[src/rtl/alu_req_ctrl_if.sv]
// ----------------------------------------------------------------------------
// alu_req_ctrl_if
// Command / response handshake bundle for alu_req_ctrl.
//   cmd_*  : valid/ready command channel (source -> controller)
//   rsp_*  : valid/ready response channel (controller -> consumer)
// Modports:
//   master : command source / response consumer side
//   slave  : controller side
// ----------------------------------------------------------------------------
interface alu_req_ctrl_if #(
    parameter int TAG_W = 4
) ();
    logic             cmd_valid;
    logic             cmd_ready;
    logic [1:0]       cmd_op;
    logic [35:0]      cmd_a;
    logic [35:0]      cmd_b;
    logic [TAG_W-1:0] cmd_tag;

    logic             rsp_valid;
    logic             rsp_ready;
    logic [35:0]      rsp_data;
    logic             rsp_error;
    logic [TAG_W-1:0] rsp_tag;

    modport master (
        output cmd_valid, cmd_op, cmd_a, cmd_b, cmd_tag, rsp_ready,
        input  cmd_ready, rsp_valid, rsp_data, rsp_error, rsp_tag
    );

    modport slave (
        input  cmd_valid, cmd_op, cmd_a, cmd_b, cmd_tag, rsp_ready,
        output cmd_ready, rsp_valid, rsp_data, rsp_error, rsp_tag
    );
endinterface

[src/rtl/alu_req_ctrl.sv]
// ----------------------------------------------------------------------------
// alu_req_ctrl
// Requester-side controller for a registered 36-bit ALU. Takes one command at
// a time on the cmd channel, drives registered op/A/B to the ALU, waits out the
// ALU latency, captures Y/error and returns them with the command tag on the
// rsp channel.
//
// Parameters:
//   ALU_LAT  register stages between ALU operand inputs and Y/error (>=1)
//   TAG_W    width of the opaque command tag
// Ports:
//   clk_i        clock, all logic on posedge
//   reset_i      synchronous, active-high reset
//   bus          alu_req_ctrl_if.slave (cmd_* in, rsp_* out)
//   alu_op_o     ALU op (0 add, 1 sub, 2 mult, 3 div), registered
//   alu_a_o      ALU operand A, registered
//   alu_b_o      ALU operand B, registered
//   alu_y_i      ALU result
//   alu_error_i  ALU error flag
//   busy_o       controller not idle
// Optional (macro ALU_REQ_STATS_EN):
//   stat_cmd_cnt_o  saturating count of response handshakes
//   stat_err_cnt_o  saturating count of handshakes carrying rsp_error=1
// ----------------------------------------------------------------------------
module alu_req_ctrl #(
    parameter int ALU_LAT = 1,
    parameter int TAG_W   = 4
) (
    input  logic        clk_i,
    input  logic        reset_i,
    alu_req_ctrl_if.slave bus,
    output logic [1:0]  alu_op_o,
    output logic [35:0] alu_a_o,
    output logic [35:0] alu_b_o,
    input  logic [35:0] alu_y_i,
    input  logic        alu_error_i,
    output logic        busy_o
`ifdef ALU_REQ_STATS_EN
    ,
    output logic [15:0] stat_cmd_cnt_o,
    output logic [15:0] stat_err_cnt_o
`endif
);

    localparam int CNT_W = (ALU_LAT < 1) ? 1 : $clog2(ALU_LAT + 1);

    typedef enum logic [1:0] {
        IDLE = 2'd0,
        WAIT = 2'd1,
        RESP = 2'd2
    } state_t;

    state_t           state_q, state_d;
    logic [CNT_W-1:0] cnt_q, cnt_d;
    logic [1:0]       op_q, op_d;
    logic [35:0]      a_q, a_d;
    logic [35:0]      b_q, b_d;
    logic [TAG_W-1:0] tag_q, tag_d;
    logic             rsp_valid_q, rsp_valid_d;
    logic [35:0]      rsp_data_q, rsp_data_d;
    logic             rsp_error_q, rsp_error_d;
    logic [TAG_W-1:0] rsp_tag_q, rsp_tag_d;

    logic cmd_ready;
    logic accept;
    logic rsp_hs;

    // Ready in RESP only when the pending response is leaving this cycle,
    // which lets a new command overlap the response handshake.
    assign cmd_ready = (state_q == IDLE) || ((state_q == RESP) && bus.rsp_ready);
    assign accept    = bus.cmd_valid && cmd_ready;
    assign rsp_hs    = rsp_valid_q && bus.rsp_ready;

    always_comb begin
        state_d     = state_q;
        cnt_d       = cnt_q;
        op_d        = op_q;
        a_d         = a_q;
        b_d         = b_q;
        tag_d       = tag_q;
        rsp_valid_d = rsp_valid_q;
        rsp_data_d  = rsp_data_q;
        rsp_error_d = rsp_error_q;
        rsp_tag_d   = rsp_tag_q;

        case (state_q)
            IDLE: begin
                rsp_valid_d = 1'b0;
            end
            WAIT: begin
                if (cnt_q != '0) begin
                    cnt_d = cnt_q - 1'b1;
                end else begin
                    rsp_data_d  = alu_y_i;
                    rsp_error_d = alu_error_i;
                    rsp_tag_d   = tag_q;
                    rsp_valid_d = 1'b1;
                    state_d     = RESP;
                end
            end
            RESP: begin
                if (bus.rsp_ready) begin
                    rsp_valid_d = 1'b0;
                    state_d     = IDLE;
                end
            end
            default: begin
                // Unused encoding: fall back to a clean idle.
                rsp_valid_d = 1'b0;
                state_d     = IDLE;
            end
        endcase

        // Accept overrides the RESP->IDLE transition above.
        if (accept) begin
            op_d    = bus.cmd_op;
            a_d     = bus.cmd_a;
            b_d     = bus.cmd_b;
            tag_d   = bus.cmd_tag;
            cnt_d   = CNT_W'(ALU_LAT);
            state_d = WAIT;
        end
    end

    always_ff @(posedge clk_i) begin
        if (reset_i) begin
            state_q     <= IDLE;
            cnt_q       <= '0;
            op_q        <= '0;
            a_q         <= '0;
            b_q         <= '0;
            tag_q       <= '0;
            rsp_valid_q <= 1'b0;
            rsp_data_q  <= '0;
            rsp_error_q <= 1'b0;
            rsp_tag_q   <= '0;
        end else begin
            state_q     <= state_d;
            cnt_q       <= cnt_d;
            op_q        <= op_d;
            a_q         <= a_d;
            b_q         <= b_d;
            tag_q       <= tag_d;
            rsp_valid_q <= rsp_valid_d;
            rsp_data_q  <= rsp_data_d;
            rsp_error_q <= rsp_error_d;
            rsp_tag_q   <= rsp_tag_d;
        end
    end

`ifdef ALU_REQ_STATS_EN
    logic [15:0] stat_cmd_q, stat_cmd_d;
    logic [15:0] stat_err_q, stat_err_d;

    always_comb begin
        stat_cmd_d = stat_cmd_q;
        stat_err_d = stat_err_q;
        if (rsp_hs && (stat_cmd_q != 16'hFFFF)) begin
            stat_cmd_d = stat_cmd_q + 16'd1;
        end
        if (rsp_hs && rsp_error_q && (stat_err_q != 16'hFFFF)) begin
            stat_err_d = stat_err_q + 16'd1;
        end
    end

    always_ff @(posedge clk_i) begin
        if (reset_i) begin
            stat_cmd_q <= '0;
            stat_err_q <= '0;
        end else begin
            stat_cmd_q <= stat_cmd_d;
            stat_err_q <= stat_err_d;
        end
    end

    assign stat_cmd_cnt_o = stat_cmd_q;
    assign stat_err_cnt_o = stat_err_q;
`else
    logic unused_hs;
    assign unused_hs = rsp_hs;
`endif

    assign bus.cmd_ready = cmd_ready;
    assign bus.rsp_valid = rsp_valid_q;
    assign bus.rsp_data  = rsp_data_q;
    assign bus.rsp_error = rsp_error_q;
    assign bus.rsp_tag   = rsp_tag_q;
    assign alu_op_o      = op_q;
    assign alu_a_o       = a_q;
    assign alu_b_o       = b_q;
    assign busy_o        = (state_q != IDLE);

endmodule

[src/flat_wrapper.sv]
// flat-port wrapper written by rule: the top's interface ports become plain ports
module alu_req_ctrl_flat 
#(
    parameter int ALU_LAT = 1,
    parameter int TAG_W   = 4
)
  (clk_i, reset_i, alu_op_o, alu_a_o, alu_b_o, alu_y_i, alu_error_i, busy_o, bus_cmd_valid, bus_cmd_op, bus_cmd_a, bus_cmd_b, bus_cmd_tag, bus_rsp_ready, bus_cmd_ready, bus_rsp_valid, bus_rsp_data, bus_rsp_error, bus_rsp_tag);
  alu_req_ctrl_if #(.TAG_W(TAG_W)) bus_i ();
  input  logic clk_i;
  input  logic reset_i;
  output logic [1:0] alu_op_o;
  output logic [35:0] alu_a_o;
  output logic [35:0] alu_b_o;
  input  logic [35:0] alu_y_i;
  input  logic alu_error_i;
  output logic busy_o;
  input wire logic [$bits(bus_i.cmd_valid)-1:0] bus_cmd_valid;
  input wire logic [$bits(bus_i.cmd_op)-1:0] bus_cmd_op;
  input wire logic [$bits(bus_i.cmd_a)-1:0] bus_cmd_a;
  input wire logic [$bits(bus_i.cmd_b)-1:0] bus_cmd_b;
  input wire logic [$bits(bus_i.cmd_tag)-1:0] bus_cmd_tag;
  input wire logic [$bits(bus_i.rsp_ready)-1:0] bus_rsp_ready;
  output wire logic [$bits(bus_i.cmd_ready)-1:0] bus_cmd_ready;
  output wire logic [$bits(bus_i.rsp_valid)-1:0] bus_rsp_valid;
  output wire logic [$bits(bus_i.rsp_data)-1:0] bus_rsp_data;
  output wire logic [$bits(bus_i.rsp_error)-1:0] bus_rsp_error;
  output wire logic [$bits(bus_i.rsp_tag)-1:0] bus_rsp_tag;
  assign bus_i.cmd_valid = bus_cmd_valid;
  assign bus_i.cmd_op = bus_cmd_op;
  assign bus_i.cmd_a = bus_cmd_a;
  assign bus_i.cmd_b = bus_cmd_b;
  assign bus_i.cmd_tag = bus_cmd_tag;
  assign bus_i.rsp_ready = bus_rsp_ready;
  assign bus_cmd_ready = bus_i.cmd_ready;
  assign bus_rsp_valid = bus_i.rsp_valid;
  assign bus_rsp_data = bus_i.rsp_data;
  assign bus_rsp_error = bus_i.rsp_error;
  assign bus_rsp_tag = bus_i.rsp_tag;
  alu_req_ctrl #(.ALU_LAT(ALU_LAT), .TAG_W(TAG_W)) u_core (.clk_i(clk_i), .reset_i(reset_i), .bus(bus_i), .alu_op_o(alu_op_o), .alu_a_o(alu_a_o), .alu_b_o(alu_b_o), .alu_y_i(alu_y_i), .alu_error_i(alu_error_i), .busy_o(busy_o));
endmodule
[config.mk]
export PLATFORM = ihp-sg13g2
export DESIGN_NAME = alu_req_ctrl_flat
export DESIGN_NICKNAME = d
export VERILOG_FILES = /design/src/rtl/alu_req_ctrl_if.sv /design/src/rtl/alu_req_ctrl.sv /design/src/flat_wrapper.sv
export SDC_FILE = /design/constraint.sdc
export NUM_CORES = 1
export LEC_CHECK = 0
export ABC_CLOCK_PERIOD_IN_PS = 2130
export BUFFER_PORTS_ARGS = -buffer_cell sg13g2_buf_2
export CAP_MARGIN = 20
export CELL_PAD_IN_SITES_DETAIL_PLACEMENT = 1
export CELL_PAD_IN_SITES_GLOBAL_PLACEMENT = 2
export CORE_MARGIN = 22
export CORE_UTILIZATION = 37
export CTS_BUF_LIST = sg13g2_buf_4
export CTS_CLUSTER_DIAMETER = 50
export DETAILED_ROUTE_END_ITERATION = 8
export HOLD_SLACK_MARGIN = 0.05
export PLACE_DENSITY_LB_ADDON = 0.1
export SETUP_SLACK_MARGIN = 0.15
export SKIP_LAST_GASP = 1
export SLEW_MARGIN = 40
export SYNTH_ARGS = -nofsm -noshare
export SYNTH_HDL_FRONTEND = slang
export SYNTH_SLANG_ARGS = --single-unit
[constraint.sdc]
create_clock -name clk_i -period 2.13 [get_ports clk_i]
set_input_delay 0.1065 -clock clk_i [delete_from_list [all_inputs] [get_ports clk_i]]
set_output_delay 0.1065 -clock clk_i [all_outputs]
set_load 0.01 [all_outputs]
-- Yosys cells after proc, flatten, opt, wreduce, memory -nomap -nowiden
Cells that the tools add are included.
- add/subtract/negate cells: 1
- equal/unequal tests: 7
- mux-type cells: 10
- bitwise gates (word level): 2
- reductions and logical operators: 11
- operator list (kind ; count):
    $mux 1 ; 6
    $pmux 2 s3 ; 1
    $reduce_and 3->1 ; 2
    $mux 2 ; 2
    $ne 2x2->1 const B ; 2
    $reduce_and 2->1 ; 2
    $reduce_bool 2->1 ; 2
    $ne 3x2->1 const B ; 1
    $ne 3x3->1 const B ; 1
    $eq 2x1->1 const B ; 1
    $eq 2x2->1 const B ; 1
    $logic_and 1x1->1 ; 2
    $logic_not 2->1 ; 1
    $ne 2x1->1 const B ; 1
    $not 1->1 ; 2
    $pmux 1 s2 ; 1
    $reduce_or 2->1 ; 1
    $logic_or 1x1->1 ; 1
    $sub 1x1->1 const B ; 1
- flip-flop bits (word level): 123
- input bits: 119
- logic and storage cells: 42

-- Depth between registers and ports, before layout
- word-level depth: 6
- gate-level depth with buffers: 7

-- Worst setup path after synthesis
Ideal clock, no wire load.
- path type: register to register
- start point: reg u_core.state_q[0]
- end point: reg u_core.a_q[11] (netlist: u_core.alu_a_o[11])
- setup time: 0.122 ns
- data arrival time: 0.818 ns
- setup slack: 1.190 ns
- cell stages (with the launch flop): 8
- clock period less this slack: 0.940 ns
- path through: dfrbpq_1 buf_16 nor2b_2 and2_2 buf_16 buf_16 buf_16 mux2_1
- word-level cells in the longest chain between the ends: 4
- elaborated cells on any way between the ends: 5
- classes of those cells: eq/ne (1); reduce/logical (4)
- RTL lines (item ; line ; source):
    start, declared ; alu_req_ctrl.sv:53 ; state_t state_q, state_d;
    start signal, assigned ; alu_req_ctrl.sv:138 ; state_q <= state_d;
    $eq 2x2->1 ; alu_req_ctrl.sv:70 ; assign cmd_ready = (state_q == IDLE) || ((state_q == RESP) && bus.rsp_ready);
    $logic_and 1x1->1 ; alu_req_ctrl.sv:70 ;
    $logic_or 1x1->1 (*) ; alu_req_ctrl.sv:70 ;
    $logic_and 1x1->1 (*) ; alu_req_ctrl.sv:71 ; assign accept = bus.cmd_valid && cmd_ready;
    end signal, assigned ; alu_req_ctrl.sv:130 ; a_q <= '0;
    end signal, assigned ; alu_req_ctrl.sv:141 ; a_q <= a_d;
    end, declared ; alu_req_ctrl.sv:56 ; logic [35:0] a_q, a_d;
Mark *: on every way between the ends. The rest lies on a longest branch, timed or not.
A chain may end at the register's enable or synchronous reset.

-- Final worst setup path
- start point: reg u_core.state_q[0]
- end point: reg u_core.rsp_data_q[12] (netlist: u_core.bus.rsp_data[12])
- word-level cells in the longest chain between the ends: 2
- RTL lines (item ; line ; source):
    $eq 2x1->1 ; alu_req_ctrl.sv:86 ; case (state_q)
    $reduce_and 2->1 (no source line) ; - ;
    end signal, assigned ; alu_req_ctrl.sv:145 ; rsp_data_q <= rsp_data_d;
    end, declared ; alu_req_ctrl.sv:60 ; logic [35:0] rsp_data_q, rsp_data_d;
Every way passes these cells.

==> impl_metrics.tcl <==
set metrics [dict create \
    status "finished with violations" \
    violations "fanout limit" \
    place_hpwl_um 22800 \
    end_kind "flop" \
    clk_latency_ns 0.39 \
    drc 0 \
    drt-wirelength-per-cell_um 28.1 \
    h-tree-depth 5 \
    use_metal4_pct 0.140 \
    tap_cells 0 \
    synth-main-ff-cell "dfrbpq_1" \
    wl_metal3_um 13000 \
    dieWidth_um 217 \
    setup_violations 0 \
    min-delay-path-class "in2reg" \
    fmaxAchievable_mhz 727 \
    synthTopCellsByArea "dfrbpq_1, mux2_1, nor2b_1" \
    yosysTopAreaCellShare_pct 54.5 \
    yosysWarnings 1 \
    cp_num_buf_inv 2 \
    core_area_um2 29300 \
    gr-total-overflow 0 \
    crit_type "reg2reg" \
    cp.arrival_ns 1.63 \
    synth_area_leader_cell "dfrbpq_1" \
    route.metal4.wl_um 488 \
    track_usage_pct 8.67 \
    path_cells "nor2b_1 -> buf_1 -> buf_1 -> nand3b_1 -> a21oi_1" \
    timing.hold.ws_ns 0.279 \
    gr-usage-metal3_pct 13.0 \
    drive_above_1_share_pct 26.8 \
    critPathSlowestCell "nor2b_1" \
    routabilityCongestion 0.601 \
    critPathLaunchType "flop" \
    nNetsFinal 1212 \
    cpPeakStageDelay_ns 0.32 \
    gr-usage-metal2_pct 22.6 \
    die_area_um2 47000 \
    synth.ff_latch_count 123 \
    power_density_nw_per_um2 340 \
    yosysMostFrequentCell "nor2b_1" \
    maxCapViolations 0 \
    finalSetupTns_ns 0 \
    cts_resized 0 \
    fill_cells 1928 \
    skew_ns 0.00806 \
    synth_commonest_cells "nor2b_1, dfrbpq_1, mux2_1" \
    syn-cell-area_um2 11100 \
    rsz0062_at_grt "no" \
    first_iter_violations 207 \
    clock-sinks 123 \
    worst_pin_slew_ns 0.303 \
    io_buffers 236 \
    cts_hold_buf 119 \
    io_pins 237 \
    relSlewSlack_pct 87.9 \
    grt_pass1_vias 6101 \
    wirelength_um 30800 \
    grt_max_degree 17 \
    synthCells 549 \
    grt_pass1_wl_um 45900 \
    p_leak_nw 821 \
    cts_root_buf "buf_4" \
    die_height_um 217 \
    fin_crit_sh_pct 64.5 \
    antenna_left 0 \
    drv_fanout 1 \
    crit_family "simple AND/OR/NAND/NOR gates" \
    ys_seq_area_share_pct 54.5 \
    metal2_length_um 17300 \
    tritoncts "done" \
    post-cts-setup-buffer-count 0 \
    viasPerCell 4.99 \
    drv_slew 0 \
    hold_viol 0 \
    cp_common_cell "buf_1" \
    cp_max_fo 8 \
    syn_avg_cell_area_um2 20.1 \
    firstDrtPassIters 4 \
    cts_buffer_depth 3 \
    busiest_layer "Metal2" \
    ir_worst_vdd_mv 3.66 \
    rows 45 \
    area_delta_synth_final_pct 49.5 \
    required_ns 2.39 \
    antenna_found_initial 0 \
    via_count 5472 \
    synth_cell_type_count 21 \
    antenna_cells 0 \
    initial_core_util_pct 37.7 \
    finalCriticalPeriod_ns 1.37 \
    cts_made_buffers 49 \
    clkTransAtPathRegs_ns 0.04 \
]
==> worst paths after layout <==
path                           start                      end  slack (ns)  cells past startpoint
max                u_core.state_q[0]  u_core.bus.rsp_data[12]        0.76                      5
min                      alu_y_i[28]  u_core.bus.rsp_data[28]        0.28                      4
max reg2reg        u_core.state_q[0]  u_core.bus.rsp_data[12]        0.76                      5
min reg2reg  u_core.bus.rsp_data[31]  u_core.bus.rsp_data[31]        0.32                      2
==> routing by layer <==
layer,part of all wire (%),vias to the layer above
Metal3,42,61
Metal1,-,2911
Metal2,56,2500
Metal5,0,-
Metal4,1.6,0
==> worst reg2reg max path, stage by stage, from the launching register on <==
cell      delay (ns)
dfrbpq_1        0.25
nor2b_1         0.32
buf_1           0.23
buf_1           0.20
nand3b_1        0.16
a21oi_1         0.09
==> where the power goes <==
group / switching (mW) / internal [mW] / total, mW
clock: 0.646 / 0.844 / 1.49
combinational: 0.318 / 0.462 / 0.779
sequential: 0.0526 / 3.30 / 3.35
total: 1.02 / 4.61 / 5.62
==> cells in the final DEF, fill, tap and decap left out, drive strengths merged <==
| cell | instances |
|---|---|
| dlygate4sd3 | 119 |
| buf | 352 |
| nand2 | 3 |
| tiehi | 123 |
| inv | 5 |
| o21ai | 37 |
| a21oi | 40 |
| dfrbpq | 123 |
| nand2b | 5 |
| a22oi | 1 |
| nand3b | 37 |
| or2 | 1 |
| mux2 | 82 |
| nor2 | 3 |
| nor2b | 164 |
| and2 | 1 |
==> sequential cells by signal (all words and copies together), names as in the netlist <==
name / cells
u_core.bus.rsp_data: 36
u_core.bus.rsp_tag: 4
u_core.state_q: 2
u_core.bus.rsp_valid: 1
u_core.alu_a_o: 36
u_core.tag_q: 4
u_core.bus.rsp_error: 1
u_core.alu_b_o: 36
u_core.alu_op_o: 2
u_core.cnt_q: 1
==> layout make-up <==
| cell class | count | area (um2) | share of cell area [%] |
|---|---|---|---|
| multi-input combinational | 374 | 4290 | 26.0 |
| timing repair buffer | 422 | 4580 | 27.7 |
| clock buffer | 49 | 711 | 4.31 |
| sequential | 123 | 6030 | 36.5 |
| clock inverter | 5 | 27.2 | 0.165 |
| tie | 123 | 893 | 5.40 |
==> stage by stage <==
stage	utilization, %	total power, mW	instance area (um2)	setup WS [ns]	std cells
6_report	56.4	5.62	16500	0.755	1096
5_1_grt	56.4	5.85	16500	0.635	1096
4_1_cts	56.4	5.64	16500	0.771	1096
3_5_place_dp	47.2	4.02	13800	0.801	923
3_3_place_gp	47.2	4.01	13800	0.875	923
2_1_floorplan	-	3.80	11900	1.19	671
==> logic make-up (layout without fill, tap and decap cells) <==
| kind of cell | after synthesis | count (layout) | synth area share [%] |
|---|---|---|---|
| compound gates | 78 | 78 | 6.42 |
| buf+inv | 51 | 476 | 6.63 |
| flops | 123 | 123 | 54.5 |
| mux | 82 | 82 | 13.5 |
| other cells | 1 | 123 | 0.0657 |
| simple gates | 214 | 214 | 18.9 |
Power figures use the tool's default switching activity.
